This design was run with modified .lib files in place of the original ASAP7 PDK's. Gate delays, capacitances and power were changed (see the excerpt below), so these are not the results of the original ASAP7. The PDK's .lef, .gds and wire RC files are unchanged.

$ cat config.mk
export PLATFORM = asap7
export DESIGN_NAME = ddr_cmd_arb_2to1_flat
export DESIGN_NICKNAME = d
export VERILOG_FILES = /design/src/rtl/ddr_arb_pkg.sv /design/src/rtl/ddr_cmd_arb_2to1_if.sv /design/src/rtl/ddr_credit_counter.sv /design/src/rtl/ddr_cmd_arb_2to1.sv /design/src/flat_wrapper.sv
export SDC_FILE = /design/constraint.sdc
export NUM_CORES = 1
export LEC_CHECK = 0
export BC_NLDM_LIB_FILES = /design/modified/asap7sc7p5t_AO_RVT_FF_nldm_211120.lib /design/modified/asap7sc7p5t_INVBUF_RVT_FF_nldm_220122.lib /design/modified/asap7sc7p5t_OA_RVT_FF_nldm_211120.lib /design/modified/asap7sc7p5t_SIMPLE_RVT_FF_nldm_211120.lib /design/modified/asap7sc7p5t_SEQ_RVT_FF_nldm_220123.lib
export BUFFER_PORTS_ARGS = -buffer_cell BUFx3_ASAP7_75t_R
export CORE_MARGIN = 0.5
export CORE_UTILIZATION = 25
export CORNER = BC
export CTS_BUF_LIST = BUFx2_ASAP7_75t_R BUFx4_ASAP7_75t_R BUFx8_ASAP7_75t_R
export DETAILED_ROUTE_END_ITERATION = 16
export GPL_TIMING_DRIVEN = 1
export PLACE_DENSITY_LB_ADDON = 0.25
export SYNTH_ARGS = -nofsm -noshare
export SYNTH_HDL_FRONTEND = slang
export SYNTH_SLANG_ARGS = --single-unit
$ cat constraint.sdc
# times in ps, capacitances in fF
create_clock -name clk -period 370 [get_ports clk]
set_clock_uncertainty 5 [all_clocks]
set_input_delay 55.5 -clock clk [delete_from_list [all_inputs] [get_ports clk]]
set_output_delay 55.5 -clock clk [all_outputs]
set_load 5 [all_outputs]
$ cat src/rtl/ddr_arb_pkg.sv
// Shared constants and owner state encoding for the DDR command arbiter.
package ddr_arb_pkg;

    localparam int unsigned CREDITS   = 8;  // downstream command FIFO depth
    localparam int unsigned BURST_MAX = 4;  // consecutive grants to one port under contention
    localparam int unsigned CRD_W     = 4;  // holds 0..CREDITS
    localparam int unsigned BST_W     = 3;  // holds 0..BURST_MAX

    typedef enum logic {
        OWN0 = 1'b0,
        OWN1 = 1'b1
    } own_e;

endpackage

$ cat src/rtl/ddr_cmd_arb_2to1_if.sv
// Request/grant/credit bundle between the two source FIFOs, the mux and the arbiter.
interface ddr_cmd_arb_2to1_if;
    import ddr_arb_pkg::*;

    logic             req0_i;
    logic             req1_i;
    logic             credit_ret_i;
    logic [1:0]       sel_en_o;
    logic             gnt0_o;
    logic             gnt1_o;
    logic [CRD_W-1:0] credit_cnt_o;
    logic             owner_o;
    logic             err_o;

    // Arbiter side
    modport slave (
        input  req0_i, req1_i, credit_ret_i,
        output sel_en_o, gnt0_o, gnt1_o, credit_cnt_o, owner_o, err_o
    );

    // Requester / environment side
    modport master (
        output req0_i, req1_i, credit_ret_i,
        input  sel_en_o, gnt0_o, gnt1_o, credit_cnt_o, owner_o, err_o
    );

endinterface

$ cat src/rtl/ddr_credit_counter.sv
// Saturating credit counter: down on consume, up on return, sticky error on
// a return that would exceed MAX. Simultaneous up/down leaves the count alone.
module ddr_credit_counter #(
    parameter int unsigned W   = 4,
    parameter int unsigned MAX = 8
) (
    input  logic         clk,
    input  logic         rst,
    input  logic         up,
    input  logic         down,
    output logic [W-1:0] count,
    output logic         zero_c,
    output logic         full_c,
    output logic         ovf_err
);

    assign zero_c = (count == '0);
    assign full_c = (count == W'(MAX));

    // Count update and sticky overflow flag
    always_ff @(posedge clk or posedge rst) begin
        if (rst) begin
            count   <= W'(MAX);
            ovf_err <= 1'b0;
        end else begin
            if (up && !down) begin
                if (full_c) begin
                    ovf_err <= 1'b1;
                end else begin
                    count <= count + W'(1);
                end
            end else if (down && !up && !zero_c) begin
                count <= count - W'(1);
            end
        end
    end

endmodule

$ cat src/rtl/ddr_cmd_arb_2to1.sv
// Round-robin 2:1 arbiter with burst limit and credit guard. Grants are
// combinational from req and registered state so the mux registers the word
// in the next cycle; credit returns only influence grants through the counter.
module ddr_cmd_arb_2to1
    import ddr_arb_pkg::*;
(
    input logic               clk,
    input logic               rst,
    ddr_cmd_arb_2to1_if.slave bus
);

    own_e             state_q;
    own_e             state_d;
    logic [BST_W-1:0] burst_q;
    logic [BST_W-1:0] burst_d;
    logic             gnt0;
    logic             gnt1;
    logic             crd_zero;
    logic             unused_crd_full;

    // Owner pointer and burst count register
    always_ff @(posedge clk or posedge rst) begin
        if (rst) begin
            state_q <= OWN0;
            burst_q <= '0;
        end else begin
            state_q <= state_d;
            burst_q <= burst_d;
        end
    end

    // Grant selection and owner/burst next state
    always_comb begin
        state_d = state_q;
        burst_d = burst_q;
        gnt0    = 1'b0;
        gnt1    = 1'b0;

        if (!rst && !crd_zero) begin
            if (bus.req0_i && bus.req1_i) begin
                if (burst_q < BST_W'(BURST_MAX)) begin
                    gnt0 = (state_q == OWN0);
                    gnt1 = (state_q == OWN1);
                end else begin
                    gnt0 = (state_q == OWN1);
                    gnt1 = (state_q == OWN0);
                end
            end else begin
                gnt0 = bus.req0_i;
                gnt1 = bus.req1_i;
            end
        end

        if ((gnt0 && state_q == OWN0) || (gnt1 && state_q == OWN1)) begin
            if (burst_q < BST_W'(BURST_MAX)) begin
                burst_d = burst_q + BST_W'(1);
            end
        end else if (gnt0 || gnt1) begin
            state_d = gnt1 ? OWN1 : OWN0;
            burst_d = BST_W'(1);
        end
    end

    assign bus.sel_en_o = {gnt1, gnt0};
    assign bus.gnt0_o   = gnt0;
    assign bus.gnt1_o   = gnt1;
    assign bus.owner_o  = (state_q == OWN1);

    // Downstream FIFO credits: consumed per grant, returned by the sink
    ddr_credit_counter #(
        .W   (CRD_W),
        .MAX (CREDITS)
    ) u_credit (
        .clk     (clk),
        .rst     (rst),
        .up      (bus.credit_ret_i),
        .down    (gnt0 | gnt1),
        .count   (bus.credit_cnt_o),
        .zero_c  (crd_zero),
        .full_c  (unused_crd_full),
        .ovf_err (bus.err_o)
    );

endmodule

$ cat src/flat_wrapper.sv
// flat-port wrapper written by rule: the top's interface ports become plain ports
module ddr_cmd_arb_2to1_flat import ddr_arb_pkg::*;
  (clk, rst, bus_req0_i, bus_req1_i, bus_credit_ret_i, bus_sel_en_o, bus_gnt0_o, bus_gnt1_o, bus_credit_cnt_o, bus_owner_o, bus_err_o);
  ddr_cmd_arb_2to1_if bus_i ();
  input logic clk;
  input logic rst;
  input wire logic [$bits(bus_i.req0_i)-1:0] bus_req0_i;
  input wire logic [$bits(bus_i.req1_i)-1:0] bus_req1_i;
  input wire logic [$bits(bus_i.credit_ret_i)-1:0] bus_credit_ret_i;
  output wire logic [$bits(bus_i.sel_en_o)-1:0] bus_sel_en_o;
  output wire logic [$bits(bus_i.gnt0_o)-1:0] bus_gnt0_o;
  output wire logic [$bits(bus_i.gnt1_o)-1:0] bus_gnt1_o;
  output wire logic [$bits(bus_i.credit_cnt_o)-1:0] bus_credit_cnt_o;
  output wire logic [$bits(bus_i.owner_o)-1:0] bus_owner_o;
  output wire logic [$bits(bus_i.err_o)-1:0] bus_err_o;
  assign bus_i.req0_i = bus_req0_i;
  assign bus_i.req1_i = bus_req1_i;
  assign bus_i.credit_ret_i = bus_credit_ret_i;
  assign bus_sel_en_o = bus_i.sel_en_o;
  assign bus_gnt0_o = bus_i.gnt0_o;
  assign bus_gnt1_o = bus_i.gnt1_o;
  assign bus_credit_cnt_o = bus_i.credit_cnt_o;
  assign bus_owner_o = bus_i.owner_o;
  assign bus_err_o = bus_i.err_o;
  ddr_cmd_arb_2to1 u_core (.clk(clk), .rst(rst), .bus(bus_i));
endmodule
$ cat asap7_excerpts/config.mk
# Excerpt of asap7/config.mk
# A value set with ?= is a default, which the design's own settings replace.
export DONT_USE_CELLS          = *x1p*_ASAP7* *xp*_ASAP7*
export DONT_USE_CELLS          += SDF* ICG*
export MIN_ROUTING_LAYER       ?= M2
export MIN_CLK_ROUTING_LAYER   ?= M4
export MAX_ROUTING_LAYER       ?= M7
$ cat asap7_excerpts/tech.lef
# Excerpt of asap7/lef/asap7_tech_1x_201209.lef
LAYER M2
  TYPE ROUTING ;
  DIRECTION HORIZONTAL ;
  WIDTH 0.018 ;
  PITCH 0.045 0.036 ;
END M2
LAYER M3
  TYPE ROUTING ;
  DIRECTION VERTICAL ;
  PITCH 0.036 ;
  WIDTH 0.018 ;
END M3
LAYER M4
  TYPE ROUTING ;
  DIRECTION HORIZONTAL ;
  PITCH 0.048 ;
  WIDTH 0.024 ;
END M4
LAYER M5
  TYPE ROUTING ;
  DIRECTION VERTICAL ;
  PITCH 0.048 ;
  WIDTH 0.024 ;
END M5
LAYER M6
  TYPE ROUTING ;
  DIRECTION HORIZONTAL ;
  PITCH 0.064 ;
  WIDTH 0.032 ;
END M6
LAYER M7
  TYPE ROUTING ;
  DIRECTION VERTICAL ;
  PITCH 0.064 ;
  WIDTH 0.032 ;
  TYPE ROUTING ;
  DIRECTION VERTICAL ;
END M7
# Excerpt of asap7/lef/asap7sc7p5t_28_R_1x_220121a.lef
SITE asap7sc7p5t
  CLASS CORE ;
  SIZE 0.054 BY 0.270 ;
END asap7sc7p5t
$ cat asap7_excerpts/setRC.tcl
# Excerpt of asap7/setRC.tcl
# kohm/um and fF/um, for estimates until the routed wires are extracted.
set_layer_rc -layer M2 -resistance 4.62311E-02 -capacitance 1.84542E-01
set_layer_rc -layer M3 -resistance 3.63251E-02 -capacitance 1.53955E-01
set_layer_rc -layer M4 -resistance 2.03083E-02 -capacitance 1.89434E-01
set_layer_rc -layer M5 -resistance 1.93005E-02 -capacitance 1.71593E-01
set_layer_rc -layer M6 -resistance 1.18619E-02 -capacitance 1.76146E-01
set_layer_rc -layer M7 -resistance 1.25311E-02 -capacitance 1.47030E-01
set_wire_rc -signal -resistance 3.23151E-02 -capacitance 1.73323E-01
set_wire_rc -clock -resistance 5.13971E-02 -capacitance 1.44549E-01
$ cat asap7_excerpts/modified/cells.lib
/* modified .lib: these are not the original PDK's values */
/* Excerpt of the modified library that the flow read. It holds, for a selection of cell families,
   the type with the most instances after synthesis. Some cells of the worst setup path after
   synthesis are included. Delay tables are given for some arcs of that path, cut to the rows and
   columns near its slews and loads. Further tables are examples, with their first few index points
   only. Units and nominal conditions, the same in each file, are given once. Everything else is
   left out. */
/* /design/modified/asap7sc7p5t_AO_RVT_FF_nldm_211120.lib (modified) */
library (asap7sc7p5t_AO_RVT_FF_nldm_211120) {
  delay_model : table_lookup;
  capacitive_load_unit (1,ff);
  leakage_power_unit : "1pW";
  time_unit : "1ps";
  voltage_unit : "1V";
  nom_voltage : 0.77;
  lu_table_template (delay_template_7x7_x1) {
    variable_1 : input_net_transition;
    variable_2 : total_output_net_capacitance;
  }
  cell (AO21x1_ASAP7_75t_R) {
    area : 0.08748;
    leakage_power () {
      value : 148.447;
    }
    pin (Y) {
      direction : output;
      function : "(A1 * A2) + (B)";
      timing () {
        related_pin : "A1";
        timing_sense : positive_unate;
        timing_type : combinational;
        cell_rise (delay_template_7x7_x1) {
          index_1 ("5, 10, 20");
          index_2 ("0.72, 1.44, 2.88");
          values ( \
            "10.5827, 12.535, 16.0319", \
            "11.3363, 13.2917, 16.7839", \
            "12.5839, 14.5751, 18.1045" \
          );
        }
      }
    }
    pin (A1) {
      direction : input;
      capacitance : 0.564207;
      rise_capacitance : 0.564207;
      fall_capacitance : 0.556553;
    }
    pin (A2) {
      direction : input;
      capacitance : 0.577097;
      rise_capacitance : 0.577097;
      fall_capacitance : 0.576941;
    }
    pin (B) {
      direction : input;
      capacitance : 0.577361;
      rise_capacitance : 0.570404;
      fall_capacitance : 0.577361;
    }
  }
}
/* /design/modified/asap7sc7p5t_INVBUF_RVT_FF_nldm_220122.lib (modified) */
library (asap7sc7p5t_INVBUF_RVT_FF_nldm_211120) {
  lu_table_template (delay_template_7x7_x1) {
    variable_1 : input_net_transition;
    variable_2 : total_output_net_capacitance;
  }
  power_lut_template (power_template_7x7_x1) {
    variable_1 : input_transition_time;
    variable_2 : total_output_net_capacitance;
  }
  cell (BUFx2_ASAP7_75t_R) {
    area : 0.0729;
    leakage_power () {
      value : 127.859;
    }
    pin (Y) {
      direction : output;
      function : "A";
      timing () {
        related_pin : "A";
        timing_sense : positive_unate;
        timing_type : combinational;
        cell_fall (delay_template_7x7_x1) {
          index_1 ("20, 40");
          index_2 ("2.88, 5.76");
          values ( \
            "21.3984, 25.3767", \
            "26.5265, 30.6405" \
          );
        }
      }
    }
    pin (A) {
      direction : input;
      capacitance : 0.640517;
      rise_capacitance : 0.640517;
      fall_capacitance : 0.640144;
    }
  }
  cell (INVx1_ASAP7_75t_R) {
    area : 0.04374;
    leakage_power () {
      value : 75.9957;
    }
    pin (Y) {
      direction : output;
      function : "!A";
      timing () {
        related_pin : "A";
        timing_sense : negative_unate;
        timing_type : combinational;
        cell_rise (delay_template_7x7_x1) {
          index_1 ("5, 10");
          index_2 ("0.72, 1.44, 2.88");
          values ( \
            "4.16993, 5.75549, 8.86027", \
            "5.35659, 7.10565, 10.1964" \
          );
        }
      }
      internal_power () {
        related_pin : "A";
        rise_power (power_template_7x7_x1) {
          index_1 ("5, 10");
          index_2 ("0.72, 1.44, 2.88");
          values ( \
            "0.216998, 0.223488, 0.228813", \
            "0.208932, 0.212838, 0.216791" \
          );
        }
      }
    }
    pin (A) {
      direction : input;
      capacitance : 0.711065;
      rise_capacitance : 0.711025;
      fall_capacitance : 0.711065;
    }
  }
}
/* /design/modified/asap7sc7p5t_OA_RVT_FF_nldm_211120.lib (modified) */
library (asap7sc7p5t_OA_RVT_FF_nldm_211120) {
  lu_table_template (delay_template_7x7_x1) {
    variable_1 : input_net_transition;
    variable_2 : total_output_net_capacitance;
  }
  cell (OA21x2_ASAP7_75t_R) {
    area : 0.10206;
    leakage_power () {
      value : 209.556;
    }
    pin (Y) {
      direction : output;
      function : "(A1 * B) + (A2 * B)";
      timing () {
        related_pin : "A1";
        timing_sense : positive_unate;
        timing_type : combinational;
        cell_rise (delay_template_7x7_x1) {
          index_1 ("5, 10");
          index_2 ("1.44, 2.88, 5.76");
          values ( \
            "12.1507, 14.1166, 17.4842", \
            "13.286, 15.2525, 18.6174" \
          );
        }
      }
    }
    pin (A1) {
      direction : input;
      capacitance : 0.575072;
      rise_capacitance : 0.567412;
      fall_capacitance : 0.575072;
    }
    pin (A2) {
      direction : input;
      capacitance : 0.603096;
      rise_capacitance : 0.603096;
      fall_capacitance : 0.603032;
    }
    pin (B) {
      direction : input;
      capacitance : 0.591779;
      rise_capacitance : 0.591779;
      fall_capacitance : 0.585204;
    }
  }
}
/* /design/modified/asap7sc7p5t_SIMPLE_RVT_FF_nldm_211120.lib (modified) */
library (asap7sc7p5t_SIMPLE_RVT_FF_nldm_250407) {
  lu_table_template (delay_template_7x7) {
    variable_1 : input_net_transition;
    variable_2 : total_output_net_capacitance;
  }
  power_lut_template (power_template_7x7) {
    variable_1 : input_transition_time;
    variable_2 : total_output_net_capacitance;
  }
  cell (AND2x2_ASAP7_75t_R) {
    area : 0.08748;
    cell_leakage_power : 125.204;
    leakage_power () {
      value : 125.204;
    }
    pin (Y) {
      direction : output;
      function : "(A * B)";
    }
    pin (A) {
      direction : input;
      capacitance : 0.520285;
      rise_capacitance : 0.520285;
      fall_capacitance : 0.509897;
    }
    pin (B) {
      direction : input;
      capacitance : 0.53085;
      rise_capacitance : 0.530048;
      fall_capacitance : 0.53085;
    }
  }
  cell (AND4x2_ASAP7_75t_R) {
    area : 0.11664;
    pin (Y) {
      direction : output;
      function : "(A * B * C * D)";
      timing () {
        related_pin : "C";
        timing_sense : positive_unate;
        timing_type : combinational;
        cell_rise (delay_template_7x7) {
          index_1 ("40, 80, 160");
          index_2 ("2.88, 5.76");
          values ( \
            "36.507, 42.2583", \
            "40.9869, 46.7856", \
            "47.9221, 53.9231" \
          );
        }
      }
    }
    pin (A) {
      direction : input;
      capacitance : 0.6043;
      rise_capacitance : 0.603307;
      fall_capacitance : 0.6043;
    }
    pin (B) {
      direction : input;
      capacitance : 0.564551;
      rise_capacitance : 0.564551;
      fall_capacitance : 0.554499;
    }
    pin (C) {
      direction : input;
      capacitance : 0.562458;
      rise_capacitance : 0.562458;
      fall_capacitance : 0.55208;
    }
    pin (D) {
      direction : input;
      capacitance : 0.57877;
      rise_capacitance : 0.57877;
      fall_capacitance : 0.567521;
    }
  }
  cell (FAx1_ASAP7_75t_R) {
    area : 0.20412;
    cell_leakage_power : 209.419;
    leakage_power () {
      value : 209.419;
    }
    pin (CON) {
      direction : output;
      function : "(!A * !B) + (!A * !CI) + (!B * !CI)";
      timing () {
        related_pin : "A";
        timing_sense : negative_unate;
        timing_type : combinational;
        cell_rise (delay_template_7x7) {
          index_1 ("5, 10");
          index_2 ("0.72, 1.44, 2.88");
          values ( \
            "10.5346, 13.3695, 18.977", \
            "11.5503, 14.3948, 20.0189" \
          );
        }
      }
    }
    pin (SN) {
      direction : output;
      function : "(A * B * !CI) + (A * !B * CI) + (!A * B * CI) + (!A * !B * !CI)";
    }
    pin (A) {
      direction : input;
      capacitance : 1.61419;
      rise_capacitance : 1.61419;
      fall_capacitance : 1.61271;
    }
    pin (B) {
      direction : input;
      capacitance : 1.77116;
      rise_capacitance : 1.76858;
      fall_capacitance : 1.77116;
    }
    pin (CI) {
      direction : input;
      capacitance : 1.30452;
      rise_capacitance : 1.30274;
      fall_capacitance : 1.30452;
    }
  }
  cell (NAND3x1_ASAP7_75t_R) {
    area : 0.16038;
    cell_leakage_power : 140.82;
    leakage_power () {
      value : 140.82;
    }
    pin (Y) {
      direction : output;
      function : "(!A) + (!B) + (!C)";
      timing () {
        related_pin : "A";
        timing_sense : negative_unate;
        timing_type : combinational;
        cell_rise (delay_template_7x7) {
          index_1 ("5, 10");
          index_2 ("0.72, 1.44");
          values ( \
            "6.13146, 7.9866", \
            "7.50693, 9.3175" \
          );
        }
      }
    }
    pin (A) {
      direction : input;
      capacitance : 1.22178;
      rise_capacitance : 1.21799;
      fall_capacitance : 1.22178;
    }
    pin (B) {
      direction : input;
      capacitance : 1.18849;
      rise_capacitance : 1.18849;
      fall_capacitance : 1.14989;
    }
    pin (C) {
      direction : input;
      capacitance : 1.14673;
      rise_capacitance : 1.14673;
      fall_capacitance : 1.10399;
    }
  }
  cell (NOR2x1_ASAP7_75t_R) {
    area : 0.08748;
    cell_leakage_power : 70.1855;
    leakage_power () {
      value : 70.1855;
    }
    pin (Y) {
      direction : output;
      function : "(!A * !B)";
      timing () {
        related_pin : "A";
        timing_sense : negative_unate;
        timing_type : combinational;
        cell_fall (delay_template_7x7) {
          index_1 ("5, 10, 20");
          index_2 ("2.88, 5.76, 11.52");
          values ( \
            "9.99941, 15.5374, 26.5196", \
            "11.2673, 16.8285, 27.8196", \
            "13.8448, 19.4401, 30.4447" \
          );
        }
      }
      internal_power () {
        related_pin : "B";
        rise_power (power_template_7x7) {
          index_1 ("5, 10, 20");
          index_2 ("0.72, 1.44, 2.88");
          values ( \
            "0.483705, 0.494883, 0.503874", \
            "0.471276, 0.480547, 0.492764", \
            "0.46908, 0.473784, 0.481575" \
          );
        }
      }
    }
    pin (A) {
      direction : input;
      capacitance : 0.969602;
      rise_capacitance : 0.936948;
      fall_capacitance : 0.969602;
    }
    pin (B) {
      direction : input;
      capacitance : 0.982729;
      rise_capacitance : 0.982729;
      fall_capacitance : 0.980985;
    }
  }
  cell (OR2x4_ASAP7_75t_R) {
    area : 0.11664;
    pin (Y) {
      direction : output;
      function : "(A) + (B)";
      timing () {
        related_pin : "B";
        timing_sense : positive_unate;
        timing_type : combinational;
        cell_rise (delay_template_7x7) {
          index_1 ("10, 20, 40");
          index_2 ("2.88, 5.76, 11.52");
          values ( \
            "17.0696, 19.3479, 23.2053", \
            "19.727, 21.9934, 25.8471", \
            "24.1863, 26.5047, 30.3727" \
          );
        }
      }
    }
    pin (A) {
      direction : input;
      capacitance : 0.435492;
      rise_capacitance : 0.426196;
      fall_capacitance : 0.435492;
    }
    pin (B) {
      direction : input;
      capacitance : 0.434661;
      rise_capacitance : 0.434661;
      fall_capacitance : 0.434224;
    }
  }
  cell (OR4x2_ASAP7_75t_R) {
    area : 0.11664;
    cell_leakage_power : 219.272;
    leakage_power () {
      value : 219.272;
    }
    pin (Y) {
      direction : output;
      function : "(A) + (B) + (C) + (D)";
    }
    pin (A) {
      direction : input;
      capacitance : 0.499284;
      rise_capacitance : 0.499284;
      fall_capacitance : 0.498412;
    }
    pin (B) {
      direction : input;
      capacitance : 0.466617;
      rise_capacitance : 0.457727;
      fall_capacitance : 0.466617;
    }
    pin (C) {
      direction : input;
      capacitance : 0.464879;
      rise_capacitance : 0.45561;
      fall_capacitance : 0.464879;
    }
    pin (D) {
      direction : input;
      capacitance : 0.478583;
      rise_capacitance : 0.46817;
      fall_capacitance : 0.478583;
    }
  }
  cell (TIEHIx1_ASAP7_75t_R) {
    area : 0.04374;
    cell_leakage_power : 1.70375;
    leakage_power () {
      value : 1.70375;
    }
    pin (H) {
      direction : output;
      function : "1";
    }
  }
  cell (XNOR2x1_ASAP7_75t_R) {
    area : 0.17496;
    cell_leakage_power : 191.706;
    leakage_power () {
      value : 191.706;
    }
    pin (Y) {
      direction : output;
      function : "(A * B) + (!A * !B)";
      timing () {
        related_pin : "A";
        timing_sense : non_unate;
        timing_type : combinational;
        cell_rise (delay_template_7x7) {
          index_1 ("5, 10, 20");
          index_2 ("0.72, 1.44");
          values ( \
            "8.00647, 10.1458", \
            "9.70007, 11.7991", \
            "12.3742, 14.9764" \
          );
        }
      }
    }
    pin (A) {
      direction : input;
      capacitance : 1.32816;
      rise_capacitance : 1.2929;
      fall_capacitance : 1.32816;
    }
    pin (B) {
      direction : input;
      capacitance : 1.3424;
      rise_capacitance : 1.33111;
      fall_capacitance : 1.3424;
    }
  }
}
/* /design/modified/asap7sc7p5t_SEQ_RVT_FF_nldm_220123.lib (modified) */
library (asap7sc7p5t_SEQ_RVT_FF_nldm_220123) {
  lu_table_template (delay_template_7x7) {
    variable_1 : input_net_transition;
    variable_2 : total_output_net_capacitance;
  }
  power_lut_template (passive_power_template_7x1) {
    variable_1 : input_transition_time;
  }
  cell (DFFASRHQNx1_ASAP7_75t_R) {
    area : 0.37908;
    leakage_power () {
      value : 266.939;
    }
    pin (QN) {
      direction : output;
      function : "IQN";
      timing () {
        related_pin : "CLK";
        timing_sense : non_unate;
        timing_type : rising_edge;
        cell_rise (delay_template_7x7) {
          index_1 ("5, 10");
          index_2 ("2.88, 5.76");
          values ( \
            "52.7882, 63.8211", \
            "54.5301, 65.5607" \
          );
        }
      }
    }
    pin (CLK) {
      direction : input;
      capacitance : 0.508184;
      rise_capacitance : 0.508184;
      fall_capacitance : 0.507988;
      internal_power () {
        when : "(!D * !RESETN * !SETN * !QN)";
        rise_power (passive_power_template_7x1) {
          index_1 ("5, 10, 20");
          values ( \
            "0.30774, 0.303287, 0.298974" \
          );
        }
      }
    }
    pin (D) {
      direction : input;
      capacitance : 0.629663;
      rise_capacitance : 0.629663;
      fall_capacitance : 0.626716;
    }
    pin (RESETN) {
      direction : input;
      capacitance : 0.810938;
      rise_capacitance : 0.810938;
      fall_capacitance : 0.808306;
    }
    pin (SETN) {
      direction : input;
      capacitance : 1.1761;
      rise_capacitance : 1.17373;
      fall_capacitance : 1.1761;
    }
    ff (IQN,IQNN) {
      clear : "!SETN";
      clocked_on : "CLK";
      next_state : "!D";
      preset : "!RESETN";
    }
  }
}
Results with the modified .lib:
Yosys cells after proc, flatten, opt, wreduce, memory -nomap -nowiden. Index checks and enable logic that the tools add are counted. Widths: inputs -> output; s select.

Add/sub/neg operators: 3. $lt $le $gt $ge: 1. Equality and inequality tests: 3. Muxes and demuxes: 13. Bitwise operators: 3. Reduce and logical (&&, ||, !) cells: 20.

Operators by type and width (number): $mux 4 (3); $mux 3 (3); $reduce_and 2->1 (4); $logic_and 1x1->1 (7); $mux 1 (7); $add 4x1->4 const B (1); $eq 4x4->1 const B (1); $logic_not 1->1 (4); $logic_not 4->1 (1); $ne 2x2->1 const B (2); $reduce_bool 2->1 (2); $sub 4x1->4 const B (1); $add 3x1->3 const B (1); $lt 3x3->1 const B (1); $logic_or 1x1->1 (2); $not 1->1 (2); $or 1x1->1 (1).

Register bits: 9. Bits of input ports: 5.

Logic depth before layout (Yosys ltp).
Word-level depth: 9. Depth in mapped cells: 8.

Modules after synthesis. From an unflattened synthesis, not the netlist that was laid out.

Cell total of the unflattened synthesis: 79. Area total of the unflattened synthesis: 9.973 µm².

By module, submodules not included: ddr_credit_counter (times used 1, cells each 41, area each 5.263 µm², seq. area each 1.895 µm²); ddr_cmd_arb_2to1 (times used 1, cells each 38, area each 4.709 µm², seq. area each 1.516 µm²).

Worst setup path before layout. Ideal clock, no wire load.

Path type: register -> output. From: register u_core.u_credit.count[2]. To: output port bus_sel_en_o[1]. Arrival: 162.3 ps. Required time: 309.5 ps. Setup slack: 147.2 ps. Cell stages (with the launch flop): 5. Buffers on the path: 1. Cell sequence: DFFASRHQNx1 -> AND4x2 -> OR2x4 -> NOR2x1 -> BUFx2.

Cells in the longest elaborated chain, start to end: 4.

RTL lines: from (decl) (line ddr_credit_counter.sv:11) `output logic [W-1:0] count,`; from (signal assigned) (line ddr_credit_counter.sv:23) `count <= W'(MAX);`; from (signal assigned) (line ddr_credit_counter.sv:30) `count <= count + W'(1);`; from (signal assigned) (line ddr_credit_counter.sv:33) `count <= count - W'(1);`; $logic_not 4->1 (line ddr_credit_counter.sv:17) `assign zero_c = (count == '0);`; $logic_not 1->1 (line ddr_cmd_arb_2to1.sv:39) `if (!rst && !crd_zero) begin`; $logic_and 1x1->1 (line ddr_cmd_arb_2to1.sv:39); $mux 1 (line ddr_cmd_arb_2to1.sv:39); to (decl) (line flat_wrapper.sv:10) `output wire logic [$bits(bus_i.sel_en_o)-1:0] bus_sel_en_o;`.

Every way passes these cells.

Final worst setup path.
From: register u_core.u_credit.count[2]. To: output port bus_sel_en_o[0].

Same word-level chain as after synthesis.

Use of the excerpt's cells after synthesis.
Cells by type: INVx1 (number 15, area of all instances 0.656 µm²); DFFASRHQNx1 (number 9, area of all instances 3.412 µm²); NOR2x1 (number 6, area of all instances 0.525 µm²); OA21x2 (number 5, area of all instances 0.510 µm²); AND2x2 (number 4, area of all instances 0.350 µm²); AO21x1 (number 4, area of all instances 0.350 µm²); NAND3x1 (number 3, area of all instances 0.481 µm²); XNOR2x1 (number 2, area of all instances 0.350 µm²); OR4x2 (number 2, area of all instances 0.233 µm²); BUFx2 (number 2, area of all instances 0.146 µm²); FAx1 (number 1, area of all instances 0.204 µm²); AND4x2 (number 1, area of all instances 0.117 µm²); OR2x4 (number 1, area of all instances 0.117 µm²); TIEHIx1 (number 1, area of all instances 0.044 µm²); other types (13) (number 22, area of all instances 2.654 µm²); total (number 78, area of all instances 10.148 µm²).

Slew, load and delay along the worst setup path after synthesis. Ideal clock, no wire load.

Path type: register -> output. Launch clock arrival: 0.0 ps.

Arcs: DFFASRHQNx1 (pins CLK->QN, edges rise->rise, input transition 0.0 ps, fanout 6, output load 5.21 fF, cell delay 60.0 ps); AND4x2 (pins C->Y, edges rise->rise, input transition 46.4 ps, fanout 6, output load 4.36 fF, cell delay 40.2 ps); OR2x4 (pins B->Y, edges rise->rise, input transition 23.0 ps, fanout 4, output load 2.44 fF, cell delay 20.1 ps); NOR2x1 (pins A->Y, edges rise->fall, input transition 8.0 ps, fanout 2, output load 5.64 fF, cell delay 16.1 ps); BUFx2 (pins A->Y, edges fall->fall, input transition 26.2 ps, fanout 1, output load 5.00 fF, cell delay 26.0 ps).

Arrival: 162.3 ps. Required time: 309.5 ps. Setup slack: 147.2 ps.

Results with the modified .lib:
==> metrics.md <==
| Metric | Value |
|---|---|
| Most area-consuming cells after synthesis | DFFASRHQNx1_ASAP7_75t_R 34%, INVx1_ASAP7_75t_R 6.5%, NOR2x1_ASAP7_75t_R 5.2% |
| Number of global-route vias before repair | 687 |
| Share of async-settable or async-resettable flops after synthesis | between 90% and 100% |
| Filler Cell Count | 212 |
| Num CTS Buffers | 3 |
| Nets | approximately 110 |
| Worst-margin pin slew | 54.62 ps |
| Weighted congestion at the end of routability-driven global placement | around 0.47 |
| Leftover overflow at the end of global routing | 0 |
| Run status | complete, no violations |
| Proportion of layout cells with a drive suffix above 1 | 39.22% |
| Post-Route WL | ~180 um |
| Worst min-delay path category | primary input to async pin |
| MaxCap Viol Count | 0 |
| Number of synthesized register bits | 9 |
| Per-cell routed wire length | 1.196 um |
| CP Buf/Inv Count | 1 |
| Worst-Skew Late Latency | just over 30 ps |
| Area of the core region | 39.23 sq um |
| Final antenna diode count | 0 |
| Setup-violating endpoint count in the final report | 0 |
| Relative slew slack | about 83% |
| Critical path peak fanout | 6 |
| Type of element capturing the critical path | output port |
| Total via count after detailed routing | 791 |
| Clock tree from TritonCTS | built |
| Leakage power of the design | between 10 and 15 nW |
| Minimum clock period | between 200 and 300 ps |
| Hold violation total from the final report | 0 |
| Synth cell types | 27 |
| Count of input and output buffers | 14 |
| Final design utilization | 33.67% |
| DR pass1 iterations | 1 |
| Fraction of post-synthesis cell area in the top cell type by area | 33.62% |
| Resized cells post-CTS | 0 |
| Number of buffers added for setup after CTS | 0 |
| DR vias/cell | around 5.3 |
| Yosys synthesis warning count | 1 |
| Clock-pin slew on the worst setup and hold paths | 15 ps |
| Die area | about 54 sq um |
| Syn-to-layout area delta | 30.17% |
| Library cell with the largest summed area after synthesis | DFFASRHQNx1_ASAP7_75t_R |
| Worst supply voltage drop on vdd | roughly 3.0 mV |
| Launching element type of the critical path | flop |
| Antenna Nets Post-Route | 0 |
| Power density relative to cell area | 21730 nW/um^2 |
| Share of the clock period used by the worst path | between 60% and 70% |
| Dpl hpwl | between 100 and 150 um |
| Height of the die | ~7.4 um |
| Max Slew Vio Count | 0 |
| RSZ-0062 raised after global routing | no |
| R2R Path End | u_core.u_credit.count[2]$_DFFE_PP0P_ |
| Cell family contributing the most delay on the critical path | simple AND/OR/NAND/NOR gates |
| Total I/O pin count | 15 |
| Wire length of the first global-routing pass | around 310 um |
| Htree depth | 1 |
| Largest buffer count on any clock path | 2 |
| R2R Path Start | u_core.u_credit.count[2]$_DFFE_PP0P_ |
| Post-synth top flop | DFFASRHQNx1_ASAP7_75t_R |
| Required arrival time at the worst endpoint | 310 ps |
| Most used standard cell by instance count after synthesis | INVx1_ASAP7_75t_R |
| Register-to-register setup slack | 160 ps |
| Worst reg2reg path depth | 8 |
| Setup CP Type | flop to output port |
| Sequence of cells on the critical path | AND4x2 > NOR2x1 > AND2x2 > BUFx3 |
| Die outline width | about 7.4 um |
| DRT iter0 DRCs | 0 |
| Mean Syn Cell Area | approximately 0.13 sq um |
| Combined global-route utilization of all metal layers | 4.861% |
| Synthesized netlist cell count | between 70 and 80 |
| Placement row count | 23 |
| Number of clock sinks seen by CTS | 9 |
| Max Clock Freq | approximately 4000 MHz |
| Effective utilization at floorplan | about a quarter |
| Drc violations | 0 |
| Clk root buf | BUFx2_ASAP7_75t_R |
| Max stage delay on crit path | approximately 67 ps |
| Seq/Total Area, Yosys | 33.62% |
| Crit-path slowest cell | DFFASRHQNx1_ASAP7_75t_R |
| Final total negative setup slack | 0 ps |
| Critical Path AT | approximately 190 ps |
| Number of buffers added to fix hold violations after cts | 0 |
| Ranking of synthesized cells by instance count | 15 x INVx1_ASAP7_75t_R, 9 x DFFASRHQNx1_ASAP7_75t_R, 6 x NOR2x1_ASAP7_75t_R |
| Combined area of all synthesized cells | between 10 and 15 sq um |
| Largest net degree at the start of global routing | 11 |
cell families (layout without fill, tap and decap cells):
| kind of cell | Yosys count | in the layout | synth area share, % |
|---|---|---|---|
| buffers and inverters | 17 | 33 | 7.902 |
| AOI/OAI and AO/OA | 22 | 22 | 25.72 |
| and+or+nand+nor | 25 | 25 | 25.29 |
| DFF | 9 | 9 | 33.62 |
| adders and majority gates | 1 | 1 | 2.011 |
| xor gates and xnor gates | 3 | 3 | 5.029 |
| other | 1 | 9 | 0.4310 |
per-layer routing:
layer / wire, um / GRT usage (%) / vias to the layer above / part of all wire (%)
M7: 0 / 0 / - / 0
M6: 0 / 0 / 0 / 0
M5: 5 / 2.139 / 0 / 2.8
M4: 13 / 1.856 / 8 / 7.3
M3: 80 / 8.579 / 35 / 45
M2: 77 / 11.40 / 451 / 44
M1: - / - / 297 / -
sequential cells by signal, summed over array words and instances, names as in the netlist:
name	flops
u_core.burst_q	3
u_core.bus.owner_o	1
u_core.u_credit.count	4
u_core.u_credit.ovf_err	1
cell type report:
| class | count | area, sq um | area share, % |
|---|---|---|---|
| clock buffers | 4 | 0.2916 | 2.208 |
| inverters | 15 | 0.6561 | 4.967 |
| multi-input cells | 51 | 5.890 | 44.59 |
| flip-flops and latches | 9 | 3.412 | 25.83 |
| well taps | 46 | 1.341 | 10.15 |
| tie cells | 9 | 0.3937 | 2.980 |
| repair buffers | 14 | 1.225 | 9.272 |
stage by stage:
step                worst slack (ps)  instances  power (mW)  hold WS (ps)  cell area [sq um]
floorplan                      147.2         86      0.2185         37.56              10.50
global placement               155.3        144      0.2569         40.49              12.92
detailed placement             154.1        144      0.2569         40.27              12.92
CTS                            117.6        148      0.2889         31.28              13.21
global route                   112.3        148      0.2982         31.56              13.21
finish                         117.6        148      0.2871         31.67              13.21
worst reg2reg max path, stage by stage (launching register included):
cell and delay [ps]:
DFFASRHQNx1_ASAP7_75t_R 67, AND4x2_ASAP7_75t_R 42, OA31x2_ASAP7_75t_R 20, INVx1_ASAP7_75t_R 6
FAx1_ASAP7_75t_R 13, INVx1_ASAP7_75t_R 6, OA21x2_ASAP7_75t_R 9, AO22x2_ASAP7_75t_R 16
XNOR2x1_ASAP7_75t_R 10
layout by cell type, fill, tap and decap left out, types with 2 or more instances in the layout:
cell	count
AND2x2_ASAP7_75t_R	4
OA21x2_ASAP7_75t_R	5
INVx1_ASAP7_75t_R	15
OA211x2_ASAP7_75t_R	3
BUFx2_ASAP7_75t_R	4
AND4x1_ASAP7_75t_R	3
AOI21x1_ASAP7_75t_R	3
DFFASRHQNx1_ASAP7_75t_R	9
NAND3x1_ASAP7_75t_R	3
XNOR2x1_ASAP7_75t_R	2
OR4x2_ASAP7_75t_R	2
TIEHIx1_ASAP7_75t_R	9
NOR2x1_ASAP7_75t_R	6
NAND2x1_ASAP7_75t_R	2
OAI21x1_ASAP7_75t_R	2
AO21x1_ASAP7_75t_R	4
AO22x2_ASAP7_75t_R	2
BUFx3_ASAP7_75t_R	14
worst max-delay path by stage:
stage | start | depth (start not counted) | end | slack [ps]
final | u_core.u_credit.count[2]$_DFFE_PP0P_ | 4 | bus_sel_en_o[0] | 118
after global routing | u_core.u_credit.count[2]$_DFFE_PP0P_ | 4 | bus_sel_en_o[0] | 112
after CTS | u_core.u_credit.count[2]$_DFFE_PP0P_ | 4 | bus_sel_en_o[0] | 118
after detailed placement | u_core.u_credit.count[2]$_DFFE_PP0P_ | 4 | bus_sel_en_o[0] | 154
after global placement | u_core.u_credit.count[1]$_DFFE_PP0P_ | 4 | bus_gnt0_o | 155
after floorplan | u_core.u_credit.count[2]$_DFFE_PP0P_ | 4 | bus_sel_en_o[1] | 147
report_power, final:
group,internal [mW],switching (mW),total (mW)
sequential,0.0551,0.0246,0.0797
combinational,0.0953,0.0805,0.176
clock,0.0180,0.0136,0.0316
Power figures use the tool's default switching activity.
